<file path="src/rtl/lcd_status_display.sv">
// HD44780 16x2 status display driver: power-up wait, init sequence and a full
// two-line refresh whenever the control FSM state or play speed changes.
module lcd_status_display #(
    parameter int unsigned T_PWRUP = 750000,
    parameter int unsigned T_EN    = 16,
    parameter int unsigned T_CMD   = 2500,
    parameter int unsigned T_CLR   = 82000
) (
    input  logic       clk,
    input  logic       rst,
    input  logic [2:0] i_state,
    input  logic [3:0] i_play_speed,
    output logic [7:0] LCD_DATA,
    output logic       LCD_EN,
    output logic       LCD_RS,
    output logic       LCD_RW,
    output logic       LCD_ON,
    output logic       LCD_BLON,
    output logic       o_busy
);

    localparam int unsigned CntMaxA = (T_PWRUP > T_CLR) ? T_PWRUP : T_CLR;
    localparam int unsigned CntMaxB = (T_CMD > T_EN) ? T_CMD : T_EN;
    localparam int unsigned CntMax  = (CntMaxA > CntMaxB) ? CntMaxA : CntMaxB;
    localparam int unsigned CntW    = (CntMax > 1) ? $clog2(CntMax) : 1;

    localparam logic [CntW-1:0] PwrupLast = CntW'(T_PWRUP - 1);
    localparam logic [CntW-1:0] EnLast    = CntW'(T_EN - 1);
    localparam logic [CntW-1:0] CmdLast   = CntW'(T_CMD - 1);
    localparam logic [CntW-1:0] ClrLast   = CntW'(T_CLR - 1);

    typedef enum logic [1:0] {StPwrup, StInit, StRefresh, StIdle} top_e;
    typedef enum logic [1:0] {BySetup, ByPulse, ByWait} by_e;

    top_e            top_q, top_d;
    by_e             by_st_q, by_st_d;
    logic [CntW-1:0] cnt_q, cnt_d;
    logic [5:0]      idx_q, idx_d;
    logic [6:0]      snap_q, snap_d;

    logic [2:0]      snap_st;
    logic [3:0]      snap_sp;
    logic            is_init;
    logic            is_rec;
    logic [127:0]    line1;
    logic [127:0]    line2;
    logic [39:0]     word;
    logic [39:0]     spd;
    logic [3:0]      spd_n;
    logic [7:0]      spd_digit;
    logic [3:0]      col;
    logic            byte_rs;
    logic [7:0]      byte_data;
    logic [CntW-1:0] wait_last;
    logic [5:0]      last_idx;
    logic            active;

    assign snap_st = snap_q[6:4];
    assign snap_sp = snap_q[3:0];
    // 001 is not a real state code; it renders as INIT.
    assign is_init = (snap_st == 3'b101) || (snap_st == 3'b001);
    assign is_rec  = snap_st[2] && !is_init;

    always_comb begin
        spd_n     = 4'd0;
        spd_digit = 8'h30;
        spd       = "--   ";
        if (!is_init && !is_rec) begin
            if (snap_sp == 4'b0000) begin
                spd = "x1   ";
            end else if (snap_sp == 4'b1000) begin
                spd = "x?   ";
            end else if (snap_sp[3]) begin
                spd_n     = snap_sp - 4'd7;
                spd_digit = 8'h30 + {4'h0, spd_n};
                spd       = {"x", spd_digit, "   "};
            end else begin
                spd_n     = snap_sp + 4'd1;
                spd_digit = 8'h30 + {4'h0, spd_n};
                spd       = {"x1/", spd_digit, " "};
            end
        end
    end

    always_comb begin
        if (is_init) begin
            line1 = "MODE: INIT      ";
            word  = "-----";
        end else begin
            line1 = snap_st[2] ? "MODE: RECORD    " : "MODE: PLAY      ";
            case (snap_st[1:0])
                2'b00:   word = "STOP ";
                2'b10:   word = snap_st[2] ? "REC  " : "PLAY ";
                2'b11:   word = "PAUSE";
                default: word = "-----";
            endcase
        end
        line2 = {word, " SPD: ", spd};
    end

    // Refresh byte index: 0 = 0x80, 1..16 = line 1, 17 = 0xC0, 18..33 = line 2.
    assign col = (idx_q < 6'd17) ? (idx_q[3:0] - 4'd1) : (idx_q[3:0] - 4'd2);

    always_comb begin
        byte_rs   = 1'b0;
        byte_data = 8'h00;
        if (top_q == StInit) begin
            case (idx_q[1:0])
                2'd0:    byte_data = 8'h38;
                2'd1:    byte_data = 8'h0C;
                2'd2:    byte_data = 8'h01;
                default: byte_data = 8'h06;
            endcase
        end else if (top_q == StRefresh) begin
            if (idx_q == 6'd0) begin
                byte_data = 8'h80;
            end else if (idx_q == 6'd17) begin
                byte_data = 8'hC0;
            end else if (idx_q < 6'd17) begin
                byte_rs   = 1'b1;
                byte_data = line1[{~col, 3'b000} +: 8];
            end else begin
                byte_rs   = 1'b1;
                byte_data = line2[{~col, 3'b000} +: 8];
            end
        end
    end

    assign wait_last = (!byte_rs && byte_data == 8'h01) ? ClrLast : CmdLast;
    assign last_idx  = (top_q == StInit) ? 6'd3 : 6'd33;
    assign active    = (top_q == StInit) || (top_q == StRefresh);

    always_comb begin
        top_d   = top_q;
        by_st_d = by_st_q;
        cnt_d   = cnt_q;
        idx_d   = idx_q;
        snap_d  = snap_q;
        case (top_q)
            StPwrup: begin
                if (cnt_q == PwrupLast) begin
                    top_d   = StInit;
                    by_st_d = BySetup;
                    cnt_d   = '0;
                    idx_d   = 6'd0;
                end else begin
                    cnt_d = cnt_q + CntW'(1);
                end
            end
            StInit, StRefresh: begin
                case (by_st_q)
                    BySetup: begin
                        by_st_d = ByPulse;
                        cnt_d   = '0;
                    end
                    ByPulse: begin
                        if (cnt_q == EnLast) begin
                            by_st_d = ByWait;
                            cnt_d   = '0;
                        end else begin
                            cnt_d = cnt_q + CntW'(1);
                        end
                    end
                    ByWait: begin
                        if (cnt_q == wait_last) begin
                            by_st_d = BySetup;
                            cnt_d   = '0;
                            if (idx_q == last_idx) begin
                                idx_d = 6'd0;
                                if (top_q == StInit) begin
                                    top_d  = StRefresh;
                                    snap_d = {i_state, i_play_speed};
                                end else begin
                                    top_d = StIdle;
                                end
                            end else begin
                                idx_d = idx_q + 6'd1;
                            end
                        end else begin
                            cnt_d = cnt_q + CntW'(1);
                        end
                    end
                    default: begin
                        by_st_d = BySetup;
                        cnt_d   = '0;
                    end
                endcase
            end
            StIdle: begin
                if ({i_state, i_play_speed} != snap_q) begin
                    top_d   = StRefresh;
                    snap_d  = {i_state, i_play_speed};
                    by_st_d = BySetup;
                    cnt_d   = '0;
                    idx_d   = 6'd0;
                end
            end
            default: top_d = StPwrup;
        endcase
    end

    always_ff @(posedge clk) begin
        if (!rst) begin
            top_q   <= StPwrup;
            by_st_q <= BySetup;
            cnt_q   <= '0;
            idx_q   <= 6'd0;
            snap_q  <= 7'd0;
        end else begin
            top_q   <= top_d;
            by_st_q <= by_st_d;
            cnt_q   <= cnt_d;
            idx_q   <= idx_d;
            snap_q  <= snap_d;
        end
    end

    assign LCD_DATA = byte_data;
    assign LCD_RS   = byte_rs;
    assign LCD_EN   = active && (by_st_q == ByPulse);
    assign LCD_RW   = 1'b0;
    assign LCD_ON   = 1'b1;
    assign LCD_BLON = 1'b1;
    assign o_busy   = (top_q != StIdle);

endmodule

</file>
<file path="config.mk">
export PLATFORM = ihp-sg13g2
export DESIGN_NAME = lcd_status_display
export DESIGN_NICKNAME = d
export VERILOG_FILES = /design/src/rtl/lcd_status_display.sv
export SDC_FILE = /design/constraint.sdc
export NUM_CORES = 1
export LEC_CHECK = 0
export BUFFER_PORTS_ARGS = -buffer_cell sg13g2_buf_2
export CAP_MARGIN = 25
export CELL_PAD_IN_SITES_DETAIL_PLACEMENT = 1
export CELL_PAD_IN_SITES_GLOBAL_PLACEMENT = 2
export CORE_MARGIN = 24
export CORE_UTILIZATION = 42
export CTS_CLUSTER_SIZE = 5
export DETAILED_ROUTE_END_ITERATION = 16
export PLACE_DENSITY = 0.95
export SYNTH_ARGS = -nofsm -noshare
export SYNTH_HDL_FRONTEND = slang
export SYNTH_SLANG_ARGS = --single-unit
</file>
<file path="constraint.sdc">
create_clock -name clk -period 3.95 [get_ports clk]
set_input_delay 0.395 -clock clk [delete_from_list [all_inputs] [get_ports clk]]
set_output_delay 0.395 -clock clk [all_outputs]
set_load 0.01 [all_outputs]
</file>
Word level (Yosys, flattened, before mapping)
Cells that the tools add are included.
Widths: inputs -> output; s select.

storage, ports and cells
  output and inout port bits = 14
  register bits = 37
  word-level logic and storage cells = 119

cells by class
  equal/unequal tests = 28
  bitwise operators = 1
  reductions and logical operators = 21
  $add $sub $neg = 8
  shift operators = 2
  mux-type cells = 53
  magnitude comparators = 1

operators with widths
  operator               number
  $shiftx 128x8->8       2
  $pmux 39 s3            1
  $mux 31                3
  $mux 20                4
  $mux 39                2
  $mux 77                1
  $mux 74                1
  $pmux 20 s3            1
  $mux 8                 5
  $pmux 20 s2            1
  $mux 6                 6
  $pmux 6 s3             2
  $mux 7                 5
  $mux 34                1
  $add 20x1->20 const B  1
  $eq 20x17->1           1
  $eq 20x20->1 const B   1
  $eq 20x4->1 const B    1
  $mux 2                 9
  $pmux 2 s3             3
  $mux 17                1
  $add 6x4->7 const A    2
  $ne 2x2->1 const B     7
  $pmux 7 s2             1
  other kinds (30)       52

Longest topological paths before layout
Gate-level depths: netlist (run 1).

  depth in word-level cells = 20
  gate-level depth with buffers = 12
  mapped depth without buffers = 7

Least setup slack after synthesis (run 1)
No wires, ideal clock.

  path kind = register to output
  start point = reg idx_q[2]
  end point = out LCD_DATA[1]
  path buffers = 2
  arrival time = 1.272 ns
  required time = 3.555 ns
  slack = 2.283 ns
  stages on the path, launching flop included = 10
  cell sequence = dfrbpq_1 > buf_4 > or3_1 > a221oi_1 > buf_2 > mux2_1 > nor4_1 > nor3_1 > or4_1 > a22oi_1

between the ends
  longest elaborated chain between the ends = 9
  elaborated cells between the ends (all ways) = 14
  those cells by class = add/sub (2); order compare (1); eq/ne (1); shift (2); mux (6); bitwise (1); reduce/logical (1)

RTL lines
  item                                        RTL line  RTL
  start, declared                             38        logic [5:0] idx_q, idx_d;
  start signal, assigned                      213       idx_q <= idx_d;
  $lt 6x5->1, or another cell as far along    102, 119
  $mux 4                                      102       assign col = (idx_q < 6'd17) ? (idx_q[3:0] - 4'd1) : (idx_q[3:0] - 4'd2);
  $not 4->4                                   121, 124
  $shiftx 128x8->8, on equally long branches  124, 121
  $mux 8                                      119       end else if (idx_q < 6'd17) begin
  $mux 8                                      117       end else if (idx_q == 6'd17) begin
  $mux 8 (*)                                  115       if (idx_q == 6'd0) begin
  $mux 8 (*)                                  114       end else if (top_q == StRefresh) begin
  $mux 8 (*)                                  107       if (top_q == StInit) begin
  end, declared                               13        output logic [7:0] LCD_DATA,

Mark *: on every way between the ends. The rest lies on a longest branch, timed or not.

Final worst setup path (run 1)
  start point = reg idx_q[4]
  end point = out LCD_DATA[5]

between the ends
  longest elaborated chain between the ends = 9
  elaborated cells between the ends (all ways) = 12
  those cells by class = order compare (1); eq/ne (1); shift (2); mux (6); bitwise (1); reduce/logical (1)

RTL lines
  item                                        RTL line
  $lt 6x5->1                                  102, 119
  $mux 4                                      102
  $not 4->4                                   121, 124
  $shiftx 128x8->8, on equally long branches  124, 121
  $mux 8                                      119
  $mux 8                                      117
  $mux 8 (*)                                  115
  $mux 8 (*)                                  114
  $mux 8 (*)                                  107

Marked as above.

==> impl_metrics.csv, run 1 <==
group,metric,value,unit
placement,dp_hpwl,12860,um
worst_setup_path,cp-end-kind,"output pin",
yosys,synth_ff_type,"dfrbpq_1",
route,ant_nets,0,
floorplan,dieArea,30020,um2
global_routing,grtUsageTotal,7.089,%
outcome,status,"completed",
yosys,yosysUniqueCellTypes,39,
floorplan,core_area,15100,um2
global_routing,grt_pass1_wl,25310,um
timing,clock_skew,0.004475,ns
yosys,ys_seq_area_share,27.51,%
worst_setup_path,worstPathArrival,2.02,ns
yosys,syn_avg_cell_area,12.60,um2
route,wl,15910,um
power,p_leak,465.2,nW
clocking,cts_buffer_depth,2,
worst_setup_path,worstReg2RegStart,"idx_q[1]",
floorplan,die_h,173.3,um
clocking,path_clk_slew,0.04,ns
route,drc,0,
clocking,postCtsHoldBufs,0,
yosys,ys_ff_latch,37,
final_layout,final_net_count,588,
route,drt_pass1_iterations,5,
floorplan,tapCellCount,0,
clocking,cts_buffers,9,
route,routed-via-count,3816,
power,power-per-cell-area,115.8,nW/um2
worst_setup_path,path_class,"reg -> out",
flow_run,drv_cap,0,
placement,gp_congestion,0.5099,
power,vdd_drop_max,2.333,mV
timing,fin_crit_sh,61.23,%
timing,drv_fanout,0,
worst_setup_path,reg2reg_to,"snap_q[3]",
timing,rsz0062_at_grt,"no",
timing,relSlewSlack,79.60,%
final_layout,seqCellArea,1813,um2
timing,min_period,2.418,ns
worst_setup_path,worstRegToRegCells,10,
clocking,cts_setup_buffers,0,
final_layout,syn_to_final_growth,4.708,%
final_layout,final_cells,580,
worst_hold_path,min_path_type,"reg -> reg",
final_layout,n_antenna_cell,0,
final_layout,drive_above_1_share,7.414,%
timing,hold_viol,0,
clocking,cts.sinks,37,
timing,worst_pin_slew,0.5116,ns
global_routing,antenna_found_initial,0,
worst_setup_path,path_max_fanout,8,
timing,fmax,0.4135,GHz
worst_setup_path,start_kind,"flip-flop",
timing,tns,0,ns
clocking,cts-root-buf,"buf_4",
clocking,cts_tree,"built",
clocking,clock_latency,0.23,ns
clocking,cts.repair.resized,0,
clocking,htreeDepth,3,
worst_setup_path,reg2reg_slack,1.74,ns
yosys,yosys_warnings,1,
placement,io_buffers,19,
worst_hold_path,whs_path_depth,1,
worst_hold_path,min_to,"cnt_q[3]",
placement,place_inst,568,
route,routed_via_density,6.579,
route,wl_per_cell,27.42,um
yosys,syn-cell-area,6590,um2
final_layout,fillCellCount,1184,
timing,report.final.slew_viol_count,0,
global_routing,gr-total-overflow,0,
worst_hold_path,holdCritStartpoint,"cnt_q[3]",
global_routing,grt_max_degree,9,
floorplan,top_level_ports,23,
global_routing,grt_pass1_vias,3828,
final_layout,multiInputGateArea,4160,um2
floorplan,die_x,173.3,um
worst_setup_path,required,3.56,ns
timing,setup_viol,0,
route,drtIter0Drc,339,
floorplan,start_util,43.65,%
yosys,synthCells,523,
floorplan,rows,32,
cells by family after synthesis:
kind of cell	after synthesis	share of synthesized area, %
AO/OA/AOI/OAI	122	19.02
XOR/XNOR	35	7.710
buffers and inverters	60	9.141
flip-flops	37	27.51
multiplexers	4	1.101
other	2	0.2203
AND/OR/NAND/NOR	263	35.30
synth_stat cells (2+ instances only):
| cell type | count | share of area (%) |
|---|---|---|
| buf_4 | 8 | 1.8 |
| nor2b_2 | 3 | 0.58 |
| nand2_1 | 63 | 6.9 |
| o21ai_1 | 47 | 6.5 |
| or4_1 | 3 | 0.66 |
| a22oi_1 | 6 | 0.99 |
| nand2b_1 | 13 | 1.8 |
| nand3b_1 | 3 | 0.58 |
| and3_1 | 6 | 1.2 |
| a21o_1 | 12 | 2.3 |
| buf_1 | 18 | 2.0 |
| inv_1 | 17 | 1.4 |
| a21oi_2 | 3 | 0.66 |
| nor2_2 | 4 | 0.66 |
| nor3_1 | 22 | 3.0 |
| dfrbpq_1 | 37 | 28 |
| nand4_1 | 14 | 2.3 |
| buf_2 | 11 | 1.5 |
| xor2_1 | 17 | 3.7 |
| and2_1 | 12 | 1.7 |
| nor4_1 | 8 | 1.3 |
| a21oi_1 | 40 | 5.5 |
| nor2b_1 | 11 | 1.5 |
| or3_1 | 6 | 1.2 |
| nor4_2 | 2 | 0.66 |
| buf_8 | 5 | 1.8 |
| nor2_1 | 66 | 7.3 |
| nand3_1 | 13 | 1.8 |
| a221oi_1 | 14 | 3.1 |
| or2_1 | 10 | 1.4 |
| xnor2_1 | 18 | 4.0 |
| mux2_1 | 4 | 1.1 |
worst max-delay path, cell delays in order (launching register included):
cell and delay, ns:
dfrbpq_1 0.23, nor2_1 0.19, buf_1 0.26, a21oi_2 0.18, xor2_1 0.32, a21oi_1 0.10, a221oi_1 0.22, nand2b_1 0.12
a21o_1 0.10, buf_2 0.08
sequential cells by signal, indices dropped and copies added (netlist names):
register and flops:
top_q 2, idx_q 6, by_st_q 2, cnt_q 20, snap_q 7
layout by cell type (no fill, tap or decap), types with 4 or more instances in the layout:
master and count:
nor2b_1 11, and3_1 6, or2_1 10, xor2_1 17, dfrbpq_1 37, buf_2 19, xnor2_1 18, mux2_1 4
nand2_1 63, and2_1 12, nand3_1 13, nand4_1 14, a21o_1 12, nor2_2 4, a21oi_1 40, a221oi_1 14
o21ai_1 47, or3_1 6, inv_1 20, a22oi_1 6, nor4_1 8, nor2_1 66, buf_1 31, nor3_1 22
buf_4 9, nand2b_1 13, tiehi 39
cell type report:
cell class | count | share of cell area, %
clock buffer | 9 | 1.893
clock inverter | 3 | 0.2367
inverter | 17 | 1.341
multi-input combinational | 424 | 60.29
sequential | 37 | 26.27
tie | 40 | 4.207
timing repair buffer | 50 | 5.759
how the worst max path moves through the flow:
stage | start | endpoint | slack [ns] | depth (start not counted)
final | idx_q[4] | LCD_DATA[5] | 1.53 | 9
after global routing | idx_q[4] | LCD_DATA[5] | 1.29 | 9
after CTS | idx_q[4] | LCD_DATA[5] | 1.52 | 9
after detailed placement | idx_q[4] | LCD_DATA[5] | 1.78 | 9
after global placement | idx_q[1] | snap_q[1] | 1.84 | 10
after floorplan | idx_q[2] | LCD_DATA[1] | 2.28 | 9
metrics by stage:
step,setup slack (ns),hold slack (ns),power (mW),instance area [um2],util [%]
after floorplan,2.283,0.2858,0.6045,6866,-
after global placement,1.838,0.3156,0.6270,6753,44.74
after detailed placement,1.783,0.3303,0.6300,6753,44.74
after CTS,1.518,0.3374,0.8054,6900,45.71
after global routing,1.291,0.3275,0.8359,6900,45.71
final,1.532,0.3437,0.7993,6900,45.71
power breakdown:
part           internal [mW]  switching [mW]
sequential             0.514         0.00530
combinational         0.0372          0.0700
clock                 0.0857          0.0865
metal layers:
metal	global-route usage, %	routed length (um)	vias to the layer above
Metal1	-	-	1895
Metal2	19.34	8876	1803
Metal3	9.968	6320	118
Metal4	0.1165	709	0
Metal5	0	0	-
(Power assumes the default switching activity.)
==> inputs of run 2 (changes only) <==
CORE_UTILIZATION = 39   (was 42)
PLACE_DENSITY = 0.91   (was 0.95)
clock period = 2.5 ns   (was 3.95 ns; I/O delays follow)
==> impl_metrics.csv, run 2 (same netlist as run 1, synthesis figures left out) <==
group,metric,value,unit
timing,rsz0062_at_grt,"no",
final_layout,largest_reg_flops,20,
route,drt-metal2-wl,8582,um
global_routing,grt_pass1_vias,3905,
route,drtIter0Drc,296,
floorplan,top_level_ports,23,
route,wl_metal4,748,um
final_layout,layout_common_cells,"66 x nor2_1, 63 x nand2_1, 47 x o21ai_1, 40 x a21oi_1, 39 x tiehi",
final_layout,final_net_count,593,
global_routing,grt_max_degree,9,
power,power-per-cell-area,183.1,nW/um2
worst_setup_path,slowest_stage,"dfrbpq_1",
floorplan,dieArea,31680,um2
floorplan,tapCellCount,0,
route,wl_per_cell,27.16,um
power,vdd_drop_max,3.232,mV
timing,holdWs,0.2071,ns
power,p_leak,531.5,nW
final_layout,n_antenna_cell,0,
timing,worst_slack,0.2428,ns
global_routing,antenna_found_initial,0,
clocking,cts_tree,"built",
global_routing,grt_pass1_wl,25550,um
final_layout,fillCellCount,1259,
timing,setup_viol,0,
placement,io_buffers,19,
power,total_power,1.270,mW
route,ant_nets,0,
worst_setup_path,path_class,"reg -> out",
timing,hold_viol,0,
timing,tns,0,ns
route,wl_metal3,6527,um
worst_setup_path,required,2.25,ns
timing,worst_pin_slew,0.3910,ns
floorplan,start_util,40.76,%
floorplan,rows,33,
flow_run,drv_cap,0,
clocking,clock_latency,0.23,ns
clocking,cts.repair.resized,0,
route,drt_pass1_iterations,4,
timing,min_period,2.257,ns
placement,pre_cts_ws,0.4568,ns
clocking,cts_buffer_depth,2,
timing,fin_crit_sh,90.29,%
floorplan,core_area,16170,um2
timing,report.final.slew_viol_count,0,
final_layout,largestRegisters,"cnt_q x20, snap_q x7, idx_q x6",
clocking,cts_buffers,9,
clocking,path_clk_slew,0.04,ns
clocking,cts.sinks,37,
route,routed-via-count,3750,
timing,relSlewSlack,84.40,%
worst_hold_path,min_path_type,"in -> reg",
worst_setup_path,critical_path.cell_chain,"buf_1, or2_1, o21ai_1, and2_1, o21ai_1, a221oi_1, a221oi_1, or3_1, buf_2",
placement,dp_hpwl,12780,um
clocking,postCtsHoldBufs,0,
global_routing,gr-total-overflow,0,
worst_setup_path,path_max_fanout,8,
placement,gp_congestion,0.5533,
global_routing,grtUsageTotal,7.000,%
route,wl,15890,um
final_layout,regMostFlops,"cnt_q",
outcome,status,"completed",
clocking,htreeDepth,3,
worst_setup_path,cp-end-kind,"output pin",
route,routed_via_density,6.410,
clocking,cts-root-buf,"buf_4",
floorplan,die_h,178.0,um
timing,drv_fanout,0,
worst_setup_path,path_delay_family,"compound AO/OA/AOI/OAI gates",
final_layout,final_common_cell,"nor2_1",
final_layout,drive_above_1_share,7.521,%
route,drc,0,
floorplan,die_x,178.0,um
worst_setup_path,start_kind,"flip-flop",
worst_setup_path,worstPathArrival,2.01,ns
timing,fmax,0.4430,GHz
worst_setup_path,max_stage_delay,0.24,ns
timing,clock_skew,0.007248,ns
worst_setup_path,worst-path-buf-inv,2,
final_layout,syn_to_final_growth,5.286,%
[run 2: cell types whose count changed in the layout (fill, tap and decap cells not counted)]
| cell | before | now |
|---|---|---|
| buf_2 | 19 | 20 |
| buf_1 | 31 | 35 |
[run 2: power by group]
group / internal (mW) / switching, mW / total (mW)
logic: 0.0602 / 0.112 / 0.172
registers: 0.812 / 0.00829 / 0.820
clock network: 0.135 / 0.142 / 0.278
[run 2: worst paths after layout]
kind,start,to,slack (ns),depth (start not counted)
worst min-delay path,i_state[1],snap_q[5],0.21,3
worst max register to register,idx_q[1],snap_q[0],0.44,9
worst max-delay path,idx_q[5],LCD_DATA[4],0.24,9
worst min register to register,cnt_q[1],cnt_q[1],0.34,2
[run 2: layout make-up]
cell class | instances | area [um2] | area share [%]
Multi-Input combinational cell | 424 | 4160 | 59.96
Clock inverter | 3 | 16.33 | 0.2354
Clock buffer | 9 | 130.6 | 1.883
Timing Repair Buffer | 55 | 435.5 | 6.276
Sequential cell | 37 | 1813 | 26.12
Tie cell | 40 | 290.3 | 4.184
Inverter | 17 | 92.53 | 1.334
[run 2: stage by stage]
step	utilization (%)	instances	area [um2]
2_1_floorplan	-	561	6866
3_5_place_dp	41.86	570	6768
3_3_place_gp	41.86	570	6768
5_1_grt	42.92	585	6938
4_1_cts	42.77	582	6915
6_report	42.92	585	6938
[run 2: per-layer routing]
metal / track usage, % / share of wire [%] / up-vias
Metal1: - / - / 1907
Metal2: 18.98 / 54 / 1725
Metal3: 9.984 / 41 / 116
Metal4: 0.05743 / 4.7 / 2
Metal5: 0 / 0.18 / -
[run 2: worst reg2reg max path, delay by kind of cell (launching register included)]
kind	cells	stage delay, ns
AO/OA/AOI/OAI	2	0.41
buffers and inverters	2	0.33
flip-flops	1	0.19
multiplexers	1	0.20
AND/OR/NAND/NOR	4	0.80
[run 2: what timing repair did]
item,in CTS,in global routing
endpoints found under the setup margin,0,1
setup buffers,0,3
hold endpoints to repair,0,0
